### src/rtl/register_file.sv
// 16 x 16-bit register file: two combinational read ports, one synchronous
// write port, R0 hardwired to zero, and a writeback-to-decode bypass so that
// a register being written this cycle is already visible on the read ports.
module register_file #(
  parameter int NUM_REGS = 16,
  parameter int DATA_W   = 16
) (
  input  logic              clk,
  input  logic              rst,
  input  logic [3:0]        SrcReg1,
  input  logic [3:0]        SrcReg2,
  input  logic [3:0]        DstReg,
  input  logic              WriteReg,
  input  logic [DATA_W-1:0] DstData,
  output logic [DATA_W-1:0] SrcData1,
  output logic [DATA_W-1:0] SrcData2
);

  logic [DATA_W-1:0]   regs_q [NUM_REGS];
  logic [DATA_W-1:0]   regs_d [NUM_REGS];
  logic [NUM_REGS-1:0] dst_oh;
  logic [NUM_REGS-1:0] src1_oh;
  logic [NUM_REGS-1:0] src2_oh;
  logic [DATA_W-1:0]   rd1;
  logic [DATA_W-1:0]   rd2;
  logic                wr_en;
  logic                byp1;
  logic                byp2;

  // 4-to-16 one-hot index decoders; bit 0 of the write decode is dropped so R0 never loads
  always_comb begin
    dst_oh  = NUM_REGS'(1) << DstReg;
    src1_oh = NUM_REGS'(1) << SrcReg1;
    src2_oh = NUM_REGS'(1) << SrcReg2;
    dst_oh[0] = 1'b0;
  end

  // A write is live only outside reset and only for a non-zero destination
  always_comb begin
    wr_en = WriteReg & rst & (DstReg != 4'd0);
    byp1  = wr_en & (SrcReg1 == DstReg);
    byp2  = wr_en & (SrcReg2 == DstReg);
  end

  // Next-state: only the addressed register takes DstData; R0 is pinned to zero
  always_comb begin
    for (int i = 0; i < NUM_REGS; i++) begin
      regs_d[i] = regs_q[i];
      if (WriteReg && dst_oh[i]) begin
        regs_d[i] = DstData;
      end
    end
    regs_d[0] = '0;
  end

  // Register storage; reset clears every entry immediately, independent of clk
  always_ff @(posedge clk or negedge rst) begin
    if (!rst) begin
      for (int i = 0; i < NUM_REGS; i++) begin
        regs_q[i] <= '0;
      end
    end else begin
      for (int i = 0; i < NUM_REGS; i++) begin
        regs_q[i] <= regs_d[i];
      end
    end
  end

  // AND-OR read muxes driven by the one-hot source decodes; R0 contributes nothing
  always_comb begin
    rd1 = '0;
    rd2 = '0;
    for (int i = 1; i < NUM_REGS; i++) begin
      rd1 = rd1 | (regs_q[i] & {DATA_W{src1_oh[i]}});
      rd2 = rd2 | (regs_q[i] & {DATA_W{src2_oh[i]}});
    end
  end

  // Bypass selects the in-flight write data; outputs are forced to zero during reset
  always_comb begin
    SrcData1 = '0;
    SrcData2 = '0;
    if (rst) begin
      SrcData1 = byp1 ? DstData : rd1;
      SrcData2 = byp2 ? DstData : rd2;
    end
  end

endmodule

### config.mk
export PLATFORM = ihp-sg13g2
export DESIGN_NAME = register_file
export DESIGN_NICKNAME = d
export VERILOG_FILES = /design/src/rtl/register_file.sv
export SDC_FILE = /design/constraint.sdc
export NUM_CORES = 1
export LEC_CHECK = 0
export BUFFER_PORTS_ARGS = -buffer_cell sg13g2_buf_2
export CORE_AREA = 18 18 229 232
export CTS_BUF_LIST = sg13g2_buf_8
export DETAILED_ROUTE_END_ITERATION = 16
export DIE_AREA = 0 0 247 250
export PLACE_DENSITY_LB_ADDON = 0.1
export SETUP_SLACK_MARGIN = 0.02
export SYNTH_ARGS = -nofsm -noshare
export SYNTH_HDL_FRONTEND = slang
export SYNTH_SLANG_ARGS = --single-unit
export TNS_END_PERCENT = 30
### constraint.sdc
create_clock -name clk -period 1.4 [get_ports clk]
set_input_delay 0.28 -clock clk [delete_from_list [all_inputs] [get_ports clk]]
set_output_delay 0.28 -clock clk [all_outputs]
set_load 0.005 [all_outputs]
-- Word level (Yosys, flattened, before mapping)
Index checks and enable logic that the tools add are counted.
- register bits after elaboration: 240
- latch bits: 0
- RAM bits: 0
- bits in read-only memories: 0
- input port bits: 31
- output and inout port bits: 32
- logic and storage cells: 102
- memories: 0
- add/sub/neg operators: 0
- $mul: 0
- divide/modulo/power cells: 0
- order comparisons: 0
- equal/unequal tests: 2
- shift operators: 3
- multiplexer cells: 4
- bitwise operators: 62
- reductions and logical operators: 16
- operators by type and width (cell ; number):
    AND 16 bit ; 30
    OR 16 bit ; 28
    two-way mux 16 bit ; 4
    left shift 1 x 4 -> 16 bit (first input constant) ; 3
    logical AND 1 bit ; 15
    == test 4 bit ; 2
    AND 1 bit ; 4
    nonzero test 4 bit ; 1

-- Logic depth before layout (Yosys ltp)
Gate-level depths: netlist of the first run.
- depth in word-level cells: 18
- gate-level depth with buffers: 9
- mapped depth without buffers: 6

-- Least setup slack after synthesis of the first run
No wires, ideal clock.
- kind: input to output
- start point: input SrcReg2[2]
- end point: output SrcData2[8]
- arrival time: 1.082 ns
- data required time: 1.120 ns
- slack: 0.038 ns
- stages: 9
- path buffers: 3
- path through: buf_8 -> nor2b_2 -> buf_8 -> and2_1 -> buf_4 -> a221oi_1 -> nand2b_1 -> and4_1 -> a21oi_1
- word-level cells in the longest chain between the ends: 18
- elaborated cells on any way between the ends: 34
- those cells by class: eq/ne (1); shift (1); mux (2); bitwise (30)
- RTL lines (item ; RTL line ; source):
    start: declaration ; 11 ; input logic [3:0] SrcReg2,
    left shift 1 x 4 -> 16 bit ; 34 ; src2_oh = NUM_REGS'(1) << SrcReg2;
    AND 16 bit ; 75 ; rd2 = rd2 | (regs_q[i] & {DATA_W{src2_oh[i]}});
    OR 16 bit (14 in a row) ; 75 ;
    two-way mux 16 bit * ; 85 ; SrcData2 = byp2 ? DstData : rd2;
    two-way mux 16 bit * ; 83 ; if (rst) begin
    end: declaration ; 16 ; output logic [DATA_W-1:0] SrcData2
Mark *: on every way between the ends. The rest lies on a longest branch, timed or not.

-- Worst setup path after layout of the first run
- start point: input SrcReg1[2]
- end point: output SrcData1[10]
- word-level cells in the longest chain between the ends: 18
- elaborated cells on any way between the ends: 34
- those cells by class: eq/ne (1); shift (1); mux (2); bitwise (30)
- RTL lines (item ; RTL line ; source):
    start: declaration ; 10 ; input logic [3:0] SrcReg1,
    left shift 1 x 4 -> 16 bit ; 33 ; src1_oh = NUM_REGS'(1) << SrcReg1;
    AND 16 bit ; 74 ; rd1 = rd1 | (regs_q[i] & {DATA_W{src1_oh[i]}});
    OR 16 bit (14 in a row) ; 74 ;
    two-way mux 16 bit * ; 84 ; SrcData1 = byp1 ? DstData : rd1;
    two-way mux 16 bit * ; 83 ;
    end: declaration ; 15 ; output logic [DATA_W-1:0] SrcData1,
Marked as above.

==> results.cfg, run 1 <==
[outcome]
status = complete, but fails checks
violations = negative setup slack

[route]
vias_per_cell = 7.621
first_pass_iters = 5
drc = 0
wl_per_cell_um = 44.37
drt-initial-drc-count = 1319
wirelength_mm = 80.05
route.vias.total = 13750
ant_nets = 0

[synthesis]
synthTopCellsByArea = dfrbpq_1 (45%), mux2_1 (21%), a22oi_1 (5.9%)
syn_nets = 1408
synth_top_area_share_pct = 44.72
synth_xor_area_share_pct = 0.4417
synth.largest_area_cell = dfrbpq_1
ys_types = 34
syn_avg_cell_area_um2 = 19.10
ys_warn_count = 1
postSynthCellCount = 1377
yosysSeqAreaShare_pct = 44.72
synth-seq-cells = 240
synth_mux_area_share_pct = 22.20
synth_area_mm2 = 0.02629
yosys.area_share.simple_pct = 12.21
synth_compound_area_share_pct = 11.43
synth_comb_area_leader = multiplexers

[cells_and_area]
diodes = 0
drive_gt1_share_pct = 23.78
area_growth_pct = 24.05
mostFrequentLayoutCell = mux2_1
final-instance-count-excl-fill = 1804
final_cell_mix = mux2_1 (309), buf_1 (255), dfrbpq_1 (238)
nNetsFinal = 1835
top_register = regs_q
reg_top3 = regs_q (240)
utilization_pct = 73.12
largest_reg_flops = 240
fin_area_mm2 = 0.03262

[sta]
fin_ws_ps = -237.0
fin_crit_sh_pct = 116.9
slew_headroom_pct = 87.32
drv_fanout = 0
hold_slack_ps = 223.7
setup_tns_ps = -5482
worst_pin_slew_ps = 318.0
finalHoldViolations = 0
max_clock_freq_ghz = 0.6109
skew_ps = 0
finalMaxSlewViolations = 0
setup_violations = 32
rsz0062_at_grt = yes
min_period_ps = 1637

[global_route]
grt_usage_pct = 16.85
grt_start_max_net_pins = 9
gr-total-overflow = 0
grt_antenna_before_repair = 0
grt_pass1_vias = 13660
grt_pass1_wl_mm = 113.7

[cts]
htreeDepth = 3
cts_hold_buf = 0
cts_sinks = 240
cts_tree = built
root_buffer = buf_8
cts_buffers = 39
path_clk_slew_ps = 30
clk_path_buf_depth = 3
clk_latency_ps = 290

[place]
placed_area_mm2 = 0.02951
dp_hpwl_mm = 61.21
place_congestion = 0.5884
port_buffers = 62
place_inst = 1727

[critical_path]
path_max_fanout = 7
endpoint_kind = output port
critPathArrivalTime_ps = 1360
critPathRequiredTime_ps = 1120
cpMostUsedCell = buf_8
path_class = input pin to output port
cp-start-kind = input pin
crit_path_max_incr_delay_ps = 190
r2r_slack_ps = 860
r2r-start = regs_q[42]
r2r_cells = 2
path_cells = buf_16 -> buf_8 -> and2_1 -> buf_8 -> buf_8 -> nand3_1 -> nand2_1 -> nor4_2 -> nand4_1 -> nor2b_2 -> buf_2
crit_start = SrcReg1[2]
critPathTopFamily = simple AND/OR/NAND/NOR gates
crit_end = SrcData1[10]
cp_slowest_cell = nand4_1
worst-path-buf-inv = 5
regToRegEndpoint = regs_q[42]
cp.depth = 11

[hold_path]
hold_class = input pin to flop

[power]
p_leak_nw = 1059
ir_drop_uv = 12990
powerDensity_mw_per_mm2 = 607.2

[die]
rows = 56
die-area_mm2 = 0.06175
die_w_um = 247
io_pins = 63
core_mm2 = 0.04461
taps = 0
initial_core_util_pct = 58.95
chipHeight_um = 250

[run]
cap_violations = 0
-- worst reg2reg max path, stage delays in order, from the launching register on --
cell      delay, ps
dfrbpq_1        190
buf_1           100
mux2_1          120
-- stage by stage --
step	total power, mW	worst slack, ps
after floorplan	14.04	38.11
after global placement	15.39	-427.3
after detailed placement	15.46	-425.4
after CTS	19.55	-209.9
after global routing	20.31	-299.8
final	19.81	-237.0
-- cell families after synthesis --
logic type	Yosys count
AO/OA/AOI/OAI	287
XOR/XNOR	8
buffers and inverters	183
flip-flops	240
multiplexers	315
AND/OR/NAND/NOR	344
-- synth_stat cells (all sizes together) --
cell / number
a21o: 4
a21oi: 46
a221oi: 24
a22oi: 144
and2: 40
and3: 4
and4: 8
buf: 161
dfrbpq: 240
inv: 22
mux2: 309
mux4: 6
nand2: 37
nand2b: 43
nand3: 63
nand3b: 6
nand4: 14
nor2: 43
nor2b: 56
nor3: 9
nor4: 13
o21ai: 69
or2: 8
xnor2: 2
xor2: 6
-- final cells by class --
type	instances	area, µm²
multi-input cells	954	12470
fillers	1852	11990
flip-flops and latches	240	11760
repair buffers	547	7270
clock buffers	41	967.1
inverters	22	145.2
-- timing repair --
action,CTS,global route
setup endpoints to repair,32,39
pin swaps,74,34
resized for setup,206,36
setup buffers,29,11
-- worst min-delay path by stage --
stage                           start          end  slack (ps)  depth (start not counted)
after global routing       DstData[2]   regs_q[98]         200                          2
after detailed placement  regs_q[213]  regs_q[213]         320                          1
after CTS                  DstData[9]   regs_q[73]         200                          2
final                      DstData[9]   regs_q[73]         220                          2
after global placement      regs_q[8]    regs_q[8]         320                          1
after floorplan            regs_q[64]   regs_q[64]         310                          1
-- report_power, final --
part | total (mW) | switching [mW] | internal, mW
logic | 3.50 | 1.46 | 2.05
clock network | 3.97 | 1.81 | 2.16
registers | 12.3 | 1.04 | 11.3
-- per-layer routing --
metal	up-vias	wire (µm)	global-route usage (%)	part of all wire, %
Metal1	6069	-	-	-
Metal2	6619	34590	39.25	43
Metal3	1013	36730	27.20	46
Metal4	48	8157	2.202	10
Metal5	-	573	0.3230	0.72
Power figures use the tool's default switching activity.
==> run 2, diff against run 1 <==
--- a/config.mk
+++ b/config.mk
@@ -5,11 +5,13 @@
 export SDC_FILE = /design/constraint.sdc
 export NUM_CORES = 1
 export LEC_CHECK = 0
+export ABC_AREA = 1
+export ABC_CLOCK_PERIOD_IN_PS = 2050
 export BUFFER_PORTS_ARGS = -buffer_cell sg13g2_buf_2
-export CORE_AREA = 18 18 229 232
+export CORE_AREA = 18 18 230 233
 export CTS_BUF_LIST = sg13g2_buf_8
 export DETAILED_ROUTE_END_ITERATION = 16
-export DIE_AREA = 0 0 247 250
+export DIE_AREA = 0 0 248 251
 export PLACE_DENSITY_LB_ADDON = 0.1
 export SETUP_SLACK_MARGIN = 0.02
 export SYNTH_ARGS = -nofsm -noshare
==> constraint.sdc (replaced) <==
create_clock -name clk -period 2.05 [get_ports clk]
set_input_delay 0.41 -clock clk [delete_from_list [all_inputs] [get_ports clk]]
set_output_delay 0.41 -clock clk [all_outputs]
set_load 0.005 [all_outputs]
==> run 2 against run 1 <==
The flow now finishes without violations. First-iteration DRC count fell by 3.9%. Synthesized area rose by 0.81%. Setup slack better by 300 ps. Hold slack better by 68 ps.
==> results.cfg, run 2 <==
[outcome]
status = finished clean

[sta]
worst_pin_slew_ps = 403.1
max_clock_freq_ghz = 0.5045
rsz0062_at_grt = yes
hold_slack_ps = 291.8
slew_headroom_pct = 83.92
finalHoldViolations = 0
min_period_ps = 1982
setup_tns_ps = 0
drv_fanout = 0
skew_ps = 0
fin_ws_ps = 67.90
setup_violations = 0
fin_crit_sh_pct = 96.69
finalMaxSlewViolations = 0

[cells_and_area]
drive_gt1_share_pct = 14.77
area_growth_pct = 8.426
largest_reg_flops = 240
final-instance-count-excl-fill = 2193
diodes = 0
fin_area_mm2 = 0.02874
reg_top3 = regs_q (240)
mostFrequentLayoutCell = nand2_1
utilization_pct = 64.14
top_register = regs_q
nNetsFinal = 2224
final_cell_mix = nand2_1 (530), o21ai_1 (251), dfrbpq_1 (240)

[global_route]
grtUsagemetal4_pct = 0.8861
grt_pass1_vias = 14260
grt_use_metal2_pct = 36.32
gr-max-usage-layer = Metal2
grt_antenna_before_repair = 0
grt_start_max_net_pins = 9
grt_util_metal3_pct = 27.96
grt_pass1_wl_mm = 111.1
gr-total-overflow = 0
grt_usage_pct = 16.21

[cts]
clk_latency_ps = 280
cts_buffers = 39
clk_path_buf_depth = 3
cts_sinks = 240
cts_hold_buf = 0
cts_tree = built
root_buffer = buf_8
htreeDepth = 3
path_clk_slew_ps = 30

[synthesis]
synthTopCellsByArea = dfrbpq_1 (44%), nand2_1 (15%), o21ai_1 (8.6%)
synth.largest_area_cell = dfrbpq_1
synth_top_area_share_pct = 44.36
yosysSeqAreaShare_pct = 44.36
ys_types = 23
synthTopCellsByCount = nand2_1 (532), o21ai_1 (251), dfrbpq_1 (240)
synth_area_mm2 = 0.02651
synth-seq-cells = 240
yosysMostFrequentCell = nand2_1
syn_avg_cell_area_um2 = 13.64
postSynthCellCount = 1944
dominantRegCellSynth = dfrbpq_1
ys_warn_count = 1
syn_nets = 1975

[critical_path]
critPathRequiredTime_ps = 1640
path_cells = buf_2 -> inv_4 -> nor2_1 -> buf_8 -> buf_1 -> nand3_1 -> nand2_1 -> nor2_1 -> nand3_1 -> nor2_1 -> nor2_1 -> buf_2
cpMostUsedCell = nor2_1
critPathArrivalTime_ps = 1570
crit_path_max_incr_delay_ps = 190
cp-start-kind = input pin
endpoint_kind = output port
path_class = input pin to output port
r2r_cells = 2
cp_slowest_cell = buf_1
path_max_fanout = 7

[route]
wirelength_mm = 77.60
first_pass_iters = 5
route.vias.total = 15060
wl_per_cell_um = 35.39
drc = 0
ant_nets = 0
vias_per_cell = 6.865
drt-initial-drc-count = 1268

[die]
die-area_mm2 = 0.06225
rows = 56
io_pins = 63
taps = 0
core_mm2 = 0.04481
chipHeight_um = 251
die_w_um = 248
initial_core_util_pct = 59.16

[place]
place_congestion = 0.5815
place_ws_ps = 51.22
placed_area_mm2 = 0.02763
port_buffers = 62
place_inst = 2141
dp_hpwl_mm = 60.27

[power]
p_leak_nw = 1149
power.total_mw = 12.46
ir_drop_uv = 9216
powerDensity_mw_per_mm2 = 433.6

[hold_path]
hold_depth = 2
hold_class = flop to flop

[run]
cap_violations = 0
-- run 2: cell types whose count changed in the layout (fill, tap and decap cells not counted), sizes merged, moves of 134 or more --
cell / delta
a22oi: -134
buf: -209
mux2: -309
nand2: +557
nor2: +234
o21ai: +182
-- run 2: area by class of cell --
cell class,instances,area [µm²]
Clock buffer,41,967.1
Timing Repair Buffer,338,3079
Fill cell,2435,16070
Sequential cell,240,11760
Multi-Input combinational cell,1491,12440
Inverter,83,500.8
-- run 2: path summary, 6_finish.rpt --
check                                to   startpoint  slack [ps]
max                        SrcData1[13]   SrcReg1[1]          70
min                         regs_q[230]  regs_q[230]         290
max reg2reg                   regs_q[6]    regs_q[6]        1550
min reg2reg                 regs_q[230]  regs_q[230]         290
max in group asynchronous   regs_q[142]          rst         460
min in group asynchronous   regs_q[179]          rst         670
-- run 2: routing by layer --
metal   wire length, µm  up-vias
Metal5             1020        -
Metal4             6699       56
Metal3            37220      958
Metal2            32660     7072
Metal1                -     6970
-- run 2: worst max-delay path, delay by kind of cell --
family,cells,cell delay (ps)
buffers and inverters,5,530
and+or+nand+nor,7,630
-- run 2: repair_timing --
item,CTS,global route
gates resized for setup,0,14
hold endpoints to repair,0,0
setup buffers,0,11
endpoints found under the setup margin,0,23
-- run 2: kinds of logic after synthesis --
family,share of synthesized area [%]
compound gates,12.17
xor+xnor,0.4381
buf+inv,8.796
flops,44.36
simple gates,34.24
-- run 2: report_power, final --
group	internal [mW]	switching (mW)
clock	1.48	1.25
combinational	0.623	0.958
sequential	7.58	0.579
total	9.68	2.78
